## config.mk

```make
export PLATFORM = ihp-sg13g2
export DESIGN_NAME = cube_sum_acc_flat
export DESIGN_NICKNAME = d
export VERILOG_FILES = /design/src/rtl/cube_sum_acc_if.sv /design/src/rtl/cube_sum_acc.sv /design/src/flat_wrapper.sv
export SDC_FILE = /design/constraint.sdc
export NUM_CORES = 1
export LEC_CHECK = 0
export BUFFER_PORTS_ARGS = -buffer_cell sg13g2_buf_2
export CELL_PAD_IN_SITES_DETAIL_PLACEMENT = 0
export CELL_PAD_IN_SITES_GLOBAL_PLACEMENT = 1
export CORE_UTILIZATION = 44
export DETAILED_ROUTE_END_ITERATION = 7
export GPL_TIMING_DRIVEN = 0
export PLACE_DENSITY_LB_ADDON = 0.12
export REMOVE_ABC_BUFFERS = 1
export SLEW_MARGIN = 10
export SYNTH_ARGS = -nofsm -noshare
export SYNTH_HDL_FRONTEND = slang
export SYNTH_SLANG_ARGS = --single-unit
export TNS_END_PERCENT = 10
```

## constraint.sdc

```tcl
create_clock -name clk -period 1.5 [get_ports clk]
set_input_delay 0.225 -clock clk [delete_from_list [all_inputs] [get_ports clk]]
set_output_delay 0.225 -clock clk [all_outputs]
set_load 0.1 [all_outputs]
```

## src/rtl/cube_sum_acc_if.sv

```systemverilog
// Stream bundle for cube_sum_acc: cube samples in,
// saturated frame totals out, both valid/ready.
interface cube_sum_acc_if #(
  parameter int SUM_W = 8
);
  logic             in_valid;
  logic             in_ready;
  logic [4:0]       cube_in;
  logic             sum_valid;
  logic             sum_ready;
  logic [SUM_W-1:0] sum_out;
  logic             ovf;

  modport master (
    output in_valid,
    output cube_in,
    output sum_ready,
    input  in_ready,
    input  sum_valid,
    input  sum_out,
    input  ovf
  );

  modport slave (
    input  in_valid,
    input  cube_in,
    input  sum_ready,
    output in_ready,
    output sum_valid,
    output sum_out,
    output ovf
  );
endinterface

```

## src/rtl/cube_sum_acc.sv

```systemverilog
// Frame accumulator: sums FRAME_LEN cube samples with
// saturation and presents each total until consumed.
module cube_sum_acc #(
  parameter int FRAME_LEN = 4,
  parameter int SUM_W     = 8
) (
  input  logic          clk,
  input  logic          rst_n,
  input  logic          clear,
  cube_sum_acc_if.slave bus
);

  localparam int CNT_W =
    (FRAME_LEN > 1) ? $clog2(FRAME_LEN) : 1;
  localparam logic [CNT_W-1:0] LAST =
    CNT_W'(FRAME_LEN - 1);

  typedef enum logic {
    ACCUM = 1'b0,
    HOLD  = 1'b1
  } state_t;

  state_t state_q;
  state_t state_d;

  logic [SUM_W-1:0] acc_q;
  logic [SUM_W-1:0] acc_d;
  logic             sat_q;
  logic             sat_d;
  logic [CNT_W-1:0] cnt_q;
  logic [CNT_W-1:0] cnt_d;
  logic [SUM_W-1:0] sum_q;
  logic [SUM_W-1:0] sum_d;
  logic             ovf_q;
  logic             ovf_d;

  logic             in_ready;
  logic             sum_valid;
  logic             take;
  logic             is_last;
  logic             take_last;
  logic             take_mid;
  logic [SUM_W:0]   add_full;
  logic             carry;
  logic [SUM_W-1:0] add_sat;

  assign take      = bus.in_valid & in_ready;
  assign is_last   = (cnt_q == LAST);
  assign take_last = take & is_last & ~clear;
  assign take_mid  = take & ~is_last & ~clear;

  // One extra bit catches the wrap so it can clamp.
  assign add_full = {1'b0, acc_q}
                  + {{(SUM_W-4){1'b0}}, bus.cube_in};
  assign carry    = add_full[SUM_W];
  assign add_sat  = carry ? {SUM_W{1'b1}}
                          : add_full[SUM_W-1:0];

  always_ff @(posedge clk) begin
    if (!rst_n) begin
      state_q <= ACCUM;
    end else begin
      state_q <= state_d;
    end
  end

  always_comb begin
    state_d = state_q;
    if (clear) begin
      state_d = ACCUM;
    end else begin
      case (state_q)
        ACCUM: if (take_last) state_d = HOLD;
        HOLD:  if (bus.sum_ready) state_d = ACCUM;
        default: state_d = ACCUM;
      endcase
    end
  end

  always_comb begin
    in_ready  = 1'b0;
    sum_valid = 1'b0;
    case (state_q)
      ACCUM: in_ready  = 1'b1;
      HOLD:  sum_valid = 1'b1;
      default: in_ready = 1'b1;
    endcase
  end

  always_comb begin
    acc_d = acc_q;
    sat_d = sat_q;
    cnt_d = cnt_q;
    sum_d = sum_q;
    ovf_d = ovf_q;
    unique case (1'b1)
      clear: begin
        acc_d = '0;
        sat_d = 1'b0;
        cnt_d = '0;
        sum_d = '0;
        ovf_d = 1'b0;
      end
      take_last: begin
        sum_d = add_sat;
        ovf_d = sat_q | carry;
        acc_d = '0;
        sat_d = 1'b0;
        cnt_d = '0;
      end
      take_mid: begin
        acc_d = add_sat;
        sat_d = sat_q | carry;
        cnt_d = cnt_q + CNT_W'(1);
      end
      default: begin
      end
    endcase
  end

  always_ff @(posedge clk) begin
    if (!rst_n) begin
      acc_q <= '0;
      sat_q <= 1'b0;
      cnt_q <= '0;
      sum_q <= '0;
      ovf_q <= 1'b0;
    end else begin
      acc_q <= acc_d;
      sat_q <= sat_d;
      cnt_q <= cnt_d;
      sum_q <= sum_d;
      ovf_q <= ovf_d;
    end
  end

  assign bus.in_ready  = in_ready;
  assign bus.sum_valid = sum_valid;
  assign bus.sum_out   = sum_q;
  assign bus.ovf       = ovf_q;

endmodule

```

## src/flat_wrapper.sv

```systemverilog
// flat-port wrapper written by rule: the top's interface ports become plain ports
module cube_sum_acc_flat 
#(
  parameter int FRAME_LEN = 4,
  parameter int SUM_W     = 8
)
  (clk, rst_n, clear, bus_in_valid, bus_cube_in, bus_sum_ready, bus_in_ready, bus_sum_valid, bus_sum_out, bus_ovf);
  cube_sum_acc_if #(.SUM_W(SUM_W)) bus_i ();
  input  logic clk;
  input  logic rst_n;
  input  logic clear;
  input wire logic [$bits(bus_i.in_valid)-1:0] bus_in_valid;
  input wire logic [$bits(bus_i.cube_in)-1:0] bus_cube_in;
  input wire logic [$bits(bus_i.sum_ready)-1:0] bus_sum_ready;
  output wire logic [$bits(bus_i.in_ready)-1:0] bus_in_ready;
  output wire logic [$bits(bus_i.sum_valid)-1:0] bus_sum_valid;
  output wire logic [$bits(bus_i.sum_out)-1:0] bus_sum_out;
  output wire logic [$bits(bus_i.ovf)-1:0] bus_ovf;
  assign bus_i.in_valid = bus_in_valid;
  assign bus_i.cube_in = bus_cube_in;
  assign bus_i.sum_ready = bus_sum_ready;
  assign bus_in_ready = bus_i.in_ready;
  assign bus_sum_valid = bus_i.sum_valid;
  assign bus_sum_out = bus_i.sum_out;
  assign bus_ovf = bus_i.ovf;
  cube_sum_acc #(.FRAME_LEN(FRAME_LEN), .SUM_W(SUM_W)) u_core (.clk(clk), .rst_n(rst_n), .clear(clear), .bus(bus_i));
endmodule
```

==> flow_summary.toml, run 1 <==
[yosys]
synthMostInstantiatedCell = "dfrbpq_1"
syn_area_per_cell_um2 = 15.1
synth_area_um2 = 2210
synth_area_leaders = "dfrbpq_1, o21ai_1, nand2_1"
synth_seq_area_share = 0.466
syn-instance-count = 146
synth_top_area_frac = 0.466
synth_flop_cell = "dfrbpq_1"
yosysUniqueCellTypes = 27
yosysWarnings = 1
synth_top_cell_by_area = "dfrbpq_1"
ys_seq_elements = 21
synth_common_cells = "dfrbpq_1, o21ai_1, nand2_1, a21oi_1, nor3_1"

[layout]
layout.area.seq_um2 = 1030
nets = 206
fill_cells = 290
antennaDiodeCount = 0
stdcell_area_um2 = 2650
syn_to_final_growth_pct = 19.8
final_core_util = 0.551
multi_input_area_um2 = 1140
drive_gt1_frac = 0.173

[die]
core_area_um2 = 4800
dieHeight_um = 106
start_util = 0.460
die_area_um2 = 11200
rows = 18
ios = 21
die_w_um = 106
well_tap_count = 0

[cts]
clock-sinks = 21
numCtsBuffers = 5
cts_buffer_depth = 2
cts.clk_slew.worst_paths_ns = 0.05
cts_tree = "done"
cts_root_buf = "buf_4"
postCtsHoldBufs = 0
clock_latency_ns = 0.19
htree_levels = 2
post-cts-setup-buffers = 0
cts-resized-gates = 0

[drt]
wl_um = 4230
drc = 0
via_per_inst = 5.76
avgRoutedWirePerCell_um = 21.5
drt_iter0_drc = 122
postRouteAntennaNets = 0
firstDrtPassIters = 4
vias = 1135

[power_and_ir_drop]
leakage_nw = 141
pwr-share-comb = 0.068
peakVddDrop_mv = 3.89
power.switching_w = 0.000189
swShare = 0.171
power.internal_w = 0.000920
p_per_area_nw_per_um2 = 419
seqPwrFrac = 0.694
p_clk_frac = 0.238

[place]
portBuffers = 20
dp_hpwl_um = 3340
placed_area_um2 = 2560
place.gp.congestion = 0.509

[timing]
fin_skew_ns = 0.00433
rsz0062_at_grt = "no"
fmax_mhz = 750
drv_fanout = 0
period_share = 0.889
maxSlewViolCount = 0
setup_viol = 0
hold_viol = 0
slew_headroom = 0.877
tightest_slew_ns = 0.308
tns_ns = 0
fin_crit_ns = 1.33

[run]
maxCapViolCount = 0

[setup_path]
required_ns = 1.57
endpoint_kind = "flop"
startpoint_type = "flop"
crit_type = "flop to flop"
path_max_fanout = 8
crit_arrival_ns = 1.41

[run_status]
status = "complete, no violations"

[global_routing]
grt_first_pass_wirelength_um = 6950
grt_usage = 0.0570
antenna_found_initial = 0
grt_max_degree = 9
grt_pass1_vias = 1148
overflow = 0

[min_path]
hp-class = "input pin to flop"
stage by stage:
stage,hold slack (ns),total power [W],worst slack (ns),std cells
after floorplan,0.263,0.000827,0.163,164
after global placement,0.272,0.000851,0.129,184
after detailed placement,0.278,0.000854,0.100,189
after CTS,0.228,0.00112,0.164,197
after global routing,0.240,0.00115,0.0516,197
final,0.230,0.00111,0.166,197
worst paths after layout:
| path | start | to | slack (ns) | depth (start not counted) |
|---|---|---|---|---|
| max reg2reg | u_core.acc_q[3] | u_core.acc_q[2] | 0.17 | 6 |
| max | u_core.acc_q[3] | u_core.acc_q[2] | 0.17 | 6 |
| min | rst_n | u_core.acc_q[4] | 0.23 | 3 |
| min reg2reg | u_core.sat_q | u_core.sat_q | 0.29 | 2 |
layout make-up:
class	count	area share
clock buffer	5	0.0274
clock inverter	3	0.00617
inverter	4	0.00822
multi-input combinational	118	0.430
sequential	21	0.389
tie	21	0.0576
timing repair buffer	25	0.0822
critical path, stage by stage, from the launching register on:
cell      delay (ns)
dfrbpq_1        0.26
nand2_1         0.08
a221oi_1        0.23
nor4_2          0.14
nor3_2          0.26
o21ai_1         0.14
a21oi_1         0.09
state kept, by name, indices dropped and copies added (netlist names):
| register | cells |
|---|---|
| u_core.acc_q | 8 |
| u_core.bus.ovf | 1 |
| u_core.bus.sum_out | 8 |
| u_core.cnt_q | 2 |
| u_core.sat_q | 1 |
| u_core.state_q | 1 |
power groups by stage:
stage / logic [W] / registers (W) / clock network, W
2_1_floorplan: 0.0000480 / 0.000780 / 0
3_3_place_gp: 0.0000708 / 0.000780 / 0
3_5_place_dp: 0.0000734 / 0.000780 / 0
4_1_cts: 0.0000737 / 0.000770 / 0.000274
5_1_grt: 0.0000837 / 0.000769 / 0.000298
6_report: 0.0000753 / 0.000770 / 0.000264
layer usage:
metal,GRT usage,vias to the layer above,routed length [µm]
Metal5,0,-,7
Metal1,-,612,-
Metal4,0,2,83
Metal3,0.0877,22,1830
Metal2,0.147,499,2310
kinds of logic (layout without fill, tap and decap cells):
| kind of cell | after synthesis | after routing | share of synthesized area |
|---|---|---|---|
| AND/OR/NAND/NOR | 74 | 74 | 0.305 |
| AO/OA/AOI/OAI | 37 | 37 | 0.162 |
| flip-flops | 21 | 21 | 0.466 |
| XOR/XNOR | 6 | 6 | 0.0394 |
| buffers and inverters | 6 | 37 | 0.0164 |
| other | 1 | 21 | 0.00328 |
| multiplexers | 1 | 1 | 0.00821 |
layout by cell type, fill, tap and decap left out, drive strengths merged:
cell	n
buf	30
dfrbpq	21
tiehi	21
o21ai	20
nand2	19
nor3	15
a21oi	14
nor2	14
nand3	8
inv	7
xnor2	5
or2	4
nor2b	3
a221oi	3
and2	3
nand2b	3
and4	2
mux2	1
xor2	1
and3	1
nor4	1
or4	1
(Power assumes the default switching activity.)
==> inputs of run 2 (changes only) <==
--- a/config.mk
+++ b/config.mk
@@ -8,9 +8,11 @@
 export BUFFER_PORTS_ARGS = -buffer_cell sg13g2_buf_2
 export CELL_PAD_IN_SITES_DETAIL_PLACEMENT = 0
 export CELL_PAD_IN_SITES_GLOBAL_PLACEMENT = 1
+export CORE_MARGIN = 20
 export CORE_UTILIZATION = 44
 export DETAILED_ROUTE_END_ITERATION = 7
 export GPL_TIMING_DRIVEN = 0
+export MAX_ROUTING_LAYER = Metal4
 export PLACE_DENSITY_LB_ADDON = 0.12
 export REMOVE_ABC_BUFFERS = 1
 export SLEW_MARGIN = 10
==> flow_summary.toml, run 2 (synthesis results as in run 1) <==
[timing]
setup_viol = 0
whs_ns = 0.229
maxSlewViolCount = 0
fin_skew_ns = 0.00497
slew_headroom = 0.883
drv_fanout = 0
fmax_mhz = 761
period_share = 0.876
tns_ns = 0
tightest_slew_ns = 0.293
fin_crit_ns = 1.31
hold_viol = 0
rsz0062_at_grt = "no"
worst_slack_ns = 0.186

[setup_path]
r2r_setup_slack_ns = 0.19
crit_arrival_ns = 1.38
critPathSlowestCell = "dfrbpq_1"
max_stage_delay_ns = 0.26
timing.rr.start = "u_core.acc_q[3]"
worst-path-buf-inv = 0
cp_cell_sequence = "nand2_1, a221oi_1, nor4_2, nor3_2, o21ai_1, a21oi_1"
startpoint_type = "flop"
endpoint_kind = "flop"
startpoint = "u_core.acc_q[3]"
cp_top_family = "simple AND/OR/NAND/NOR gates"
crit_type = "flop to flop"
required_ns = 1.57
path_max_fanout = 8

[global_routing]
antenna_found_initial = 0
overflow = 0
grt_first_pass_wirelength_um = 6870
grt_usage = 0.0694
grt_pass1_vias = 1168
grt_max_degree = 9

[drt]
via_per_inst = 5.73
vias = 1129
metal3_length_um = 1850
metal2Wirelength_um = 2160
wl_metal4_um = 94
drc = 0
avgRoutedWirePerCell_um = 20.8
postRouteAntennaNets = 0
drt_iter0_drc = 56
firstDrtPassIters = 4
wl_um = 4110

[place]
dp_hpwl_um = 3260
place.gp.congestion = 0.580
placed_area_um2 = 2560
portBuffers = 20
post-place-ws_ns = 0.101
dpl.cell_count = 189

[power_and_ir_drop]
power.switching_w = 0.000187
peakVddDrop_mv = 3.01
p_per_area_nw_per_um2 = 418
p_clk_frac = 0.238
swShare = 0.169
leakage_nw = 141
seqPwrFrac = 0.695
pwr-share-comb = 0.067
power.internal_w = 0.000920

[die]
ios = 21
die_w_um = 111
die_area_um2 = 12300
core_area_um2 = 4800
well_tap_count = 0
start_util = 0.460
rows = 18
dieHeight_um = 111

[min_path]
hp-class = "input pin to flop"
hold_start = "rst_n"

[run]
maxCapViolCount = 0

[cts]
postCtsHoldBufs = 0
clock_latency_ns = 0.19
cts-resized-gates = 0
cts.clk_slew.worst_paths_ns = 0.05
cts_tree = "done"
numCtsBuffers = 5
htree_levels = 2
cts_root_buf = "buf_4"
cts_buffer_depth = 2
post-cts-setup-buffers = 0
clock-sinks = 21

[layout]
stdcell_area_um2 = 2650
fin_cells = 197
final_cell_mix = "dfrbpq_1, tiehi, o21ai_1, buf_2, nand2_1"
antennaDiodeCount = 0
nets = 206
syn_to_final_growth_pct = 19.8
fill_cells = 292
drive_gt1_frac = 0.173

[run_status]
status = "complete, no violations"
run 2: cell counts in the layout (fill, tap and decap cells not counted):
Identical to the previous run, type by type.
run 2: path summary, 6_finish.rpt:
kind,to,depth (start not counted)
worst min-delay path,u_core.acc_q[4],3
worst max-delay path,u_core.acc_q[2],6
worst max register to register,u_core.acc_q[2],6
worst min register to register,u_core.sat_q,2
run 2: cell type report:
| type | instances | area, µm² | area share |
|---|---|---|---|
| timing repair buffer | 25 | 218 | 0.0822 |
| clock buffer | 5 | 72.6 | 0.0274 |
| inverter | 4 | 21.8 | 0.00822 |
| tie | 21 | 152 | 0.0576 |
| sequential | 21 | 1030 | 0.389 |
| clock inverter | 3 | 16.3 | 0.00617 |
| multi-input combinational | 118 | 1140 | 0.430 |
run 2: worst register-to-register path: stages (launching register included):
cell	delay, ns
dfrbpq_1	0.26
nand2_1	0.09
a221oi_1	0.22
nor4_2	0.14
nor3_2	0.25
o21ai_1	0.13
a21oi_1	0.10
run 2: through the flow:
| step | total power (W) | util |
|---|---|---|
| floorplan | 0.000827 | - |
| global placement | 0.000851 | 0.525 |
| detailed placement | 0.000854 | 0.533 |
| CTS | 0.00112 | 0.551 |
| global route | 0.00115 | 0.551 |
| finish | 0.00111 | 0.551 |
run 2: power by group through the flow:
stage | registers [W] | clock network [W] | logic (W)
floorplan | 0.000780 | 0 | 0.0000480
global placement | 0.000780 | 0 | 0.0000708
detailed placement | 0.000780 | 0 | 0.0000734
CTS | 0.000770 | 0.000273 | 0.0000737
global route | 0.000770 | 0.000292 | 0.0000844
finish | 0.000770 | 0.000263 | 0.0000743
run 2: per-layer routing:
layer,GRT usage,part of all wire
Metal5,-,0
Metal4,0,0.023
Metal3,0.0748,0.45
Metal2,0.132,0.53
==> inputs of run 3 (changes only) <==
--- a/config.mk
+++ b/config.mk
@@ -9,7 +9,7 @@
 export CELL_PAD_IN_SITES_DETAIL_PLACEMENT = 0
 export CELL_PAD_IN_SITES_GLOBAL_PLACEMENT = 1
 export CORE_MARGIN = 20
-export CORE_UTILIZATION = 44
+export CORE_UTILIZATION = 40
 export DETAILED_ROUTE_END_ITERATION = 7
 export GPL_TIMING_DRIVEN = 0
 export MAX_ROUTING_LAYER = Metal4
==> constraint.sdc (replaced) <==
create_clock -name clk -period 1.2 [get_ports clk]
set_input_delay 0.18 -clock clk [delete_from_list [all_inputs] [get_ports clk]]
set_output_delay 0.18 -clock clk [all_outputs]
set_load 0.1 [all_outputs]
==> flow_summary.toml, run 3 (synthesis results as in run 1) <==
[run_status]
status = "complete, no violations"

[global_routing]
grt_first_pass_wirelength_um = 7230
grt_max_degree = 9
grt_usage = 0.0712
overflow = 0
grt_pass1_vias = 1182
antenna_found_initial = 0

[timing]
slew_headroom = 0.877
hold_viol = 0
fin_crit_ns = 1.20
drv_fanout = 0
period_share = 0.999
fin_skew_ns = 0.00391
setup_viol = 0
rsz0062_at_grt = "yes"
tightest_slew_ns = 0.308
maxSlewViolCount = 0
fmax_mhz = 834

[setup_path]
endpoint_kind = "flop"
startpoint_type = "flop"
crit_arrival_ns = 1.27
crit_type = "flop to flop"
required_ns = 1.27
path_max_fanout = 7

[place]
dp_hpwl_um = 3350
placed_area_um2 = 2560
place.gp.congestion = 0.580
portBuffers = 20

[cts]
cts_tree = "done"
clock-sinks = 21
cts_root_buf = "buf_4"
numCtsBuffers = 5
htree_levels = 2
clock_latency_ns = 0.19
cts.clk_slew.worst_paths_ns = 0.05
postCtsHoldBufs = 0
cts_buffer_depth = 2

[drt]
wl_metal4_um = 164
postRouteAntennaNets = 0
via_per_inst = 5.69
metal3_length_um = 1810
firstDrtPassIters = 4
drc = 0
avgRoutedWirePerCell_um = 21.4
wl_um = 4370
drt_iter0_drc = 84
metal2Wirelength_um = 2400
vias = 1160

[layout]
fill_cells = 294
stdcell_area_um2 = 2740
final_cell_mix = "tiehi, o21ai_1, buf_2, nand2_1, dfrbpq_1"
layout.area.seq_um2 = 1040
drive_gt1_frac = 0.211
final_common_cell = "tiehi"
final_core_util = 0.545
multi_input_area_um2 = 1160
antennaDiodeCount = 0
nets = 213
syn_to_final_growth_pct = 24.1

[die]
die_w_um = 114
rows = 18
ios = 21
well_tap_count = 0
die_area_um2 = 13100
dieHeight_um = 114
core_area_um2 = 5030
start_util = 0.439

[min_path]
hp-class = "input pin to flop"

[power_and_ir_drop]
leakage_nw = 152
peakVddDrop_mv = 4.67
p_per_area_nw_per_um2 = 508

[run]
maxCapViolCount = 0
==> run 3: changes by cell type in the layout (fill, tap and decap cells not counted), moves of 2 or more <==
cell,previous run,this run
buf_1,5,11
dfrbpq_2,0,4
dfrbpq_1,21,17
a21oi_1,13,11
a21oi_2,1,3
==> run 3: area by class of cell <==
cell class,count,area share
Sequential cell,21,0.378
Clock buffer,5,0.0265
Tie cell,21,0.0556
Clock inverter,3,0.00595
Timing Repair Buffer,32,0.104
Inverter,4,0.00794
Multi-Input combinational cell,118,0.423
==> run 3: worst max-delay path: stages (launching register included) <==
cell      delay (ns)
dfrbpq_2        0.23
nand2_1         0.07
a221oi_1        0.21
nor4_2          0.13
buf_1           0.10
nor3_2          0.14
and4_1          0.16
nor3_1          0.04
==> run 3: stage by stage <==
stage | instances | hold slack (ns) | setup TNS, ns | worst slack, ns | total power (W)
after detailed placement | 189 | 0.274 | -1.09 | -0.132 | 0.00107
after global placement | 184 | 0.271 | -1.66 | -0.193 | 0.00106
final | 204 | 0.192 | 0 | 0.00155 | 0.00139
after floorplan | 164 | 0.263 | -0.970 | -0.137 | 0.00103
after global routing | 204 | 0.194 | -0.745 | -0.122 | 0.00145
after CTS | 199 | 0.186 | 0 | 0.000416 | 0.00140
==> run 3: where the power goes <==
part	internal (W)	switching (W)
Combinational	0.0000371	0.0000619
Clock	0.000161	0.000170
Sequential	0.000957	0.00000751
==> run 3: per-layer routing <==
metal / up-vias / part of all wire / global-route usage
Metal5: - / 0 / -
Metal2: 509 / 0.55 / 0.134
Metal4: 0 / 0.037 / 0.00150
Metal1: 623 / - / -
Metal3: 28 / 0.41 / 0.0764
==> run 3: what timing repair did <==
action,in CTS,in global routing
setup buffers,2,5
pin swaps,7,12
endpoints found under the setup margin,10,16
gates resized for setup,2,6
==> run 3: path summary, 6_finish.rpt <==
check                        from                     to  slack [ns]  cells after the start
setup reg to reg  u_core.acc_q[3]  u_core.bus.sum_out[6]       0.002                      7
hold / removal      bus_sum_ready         u_core.state_q        0.19                      3
setup / recovery  u_core.acc_q[3]  u_core.bus.sum_out[6]       0.002                      7
hold reg to reg      u_core.sat_q           u_core.sat_q        0.29                      2
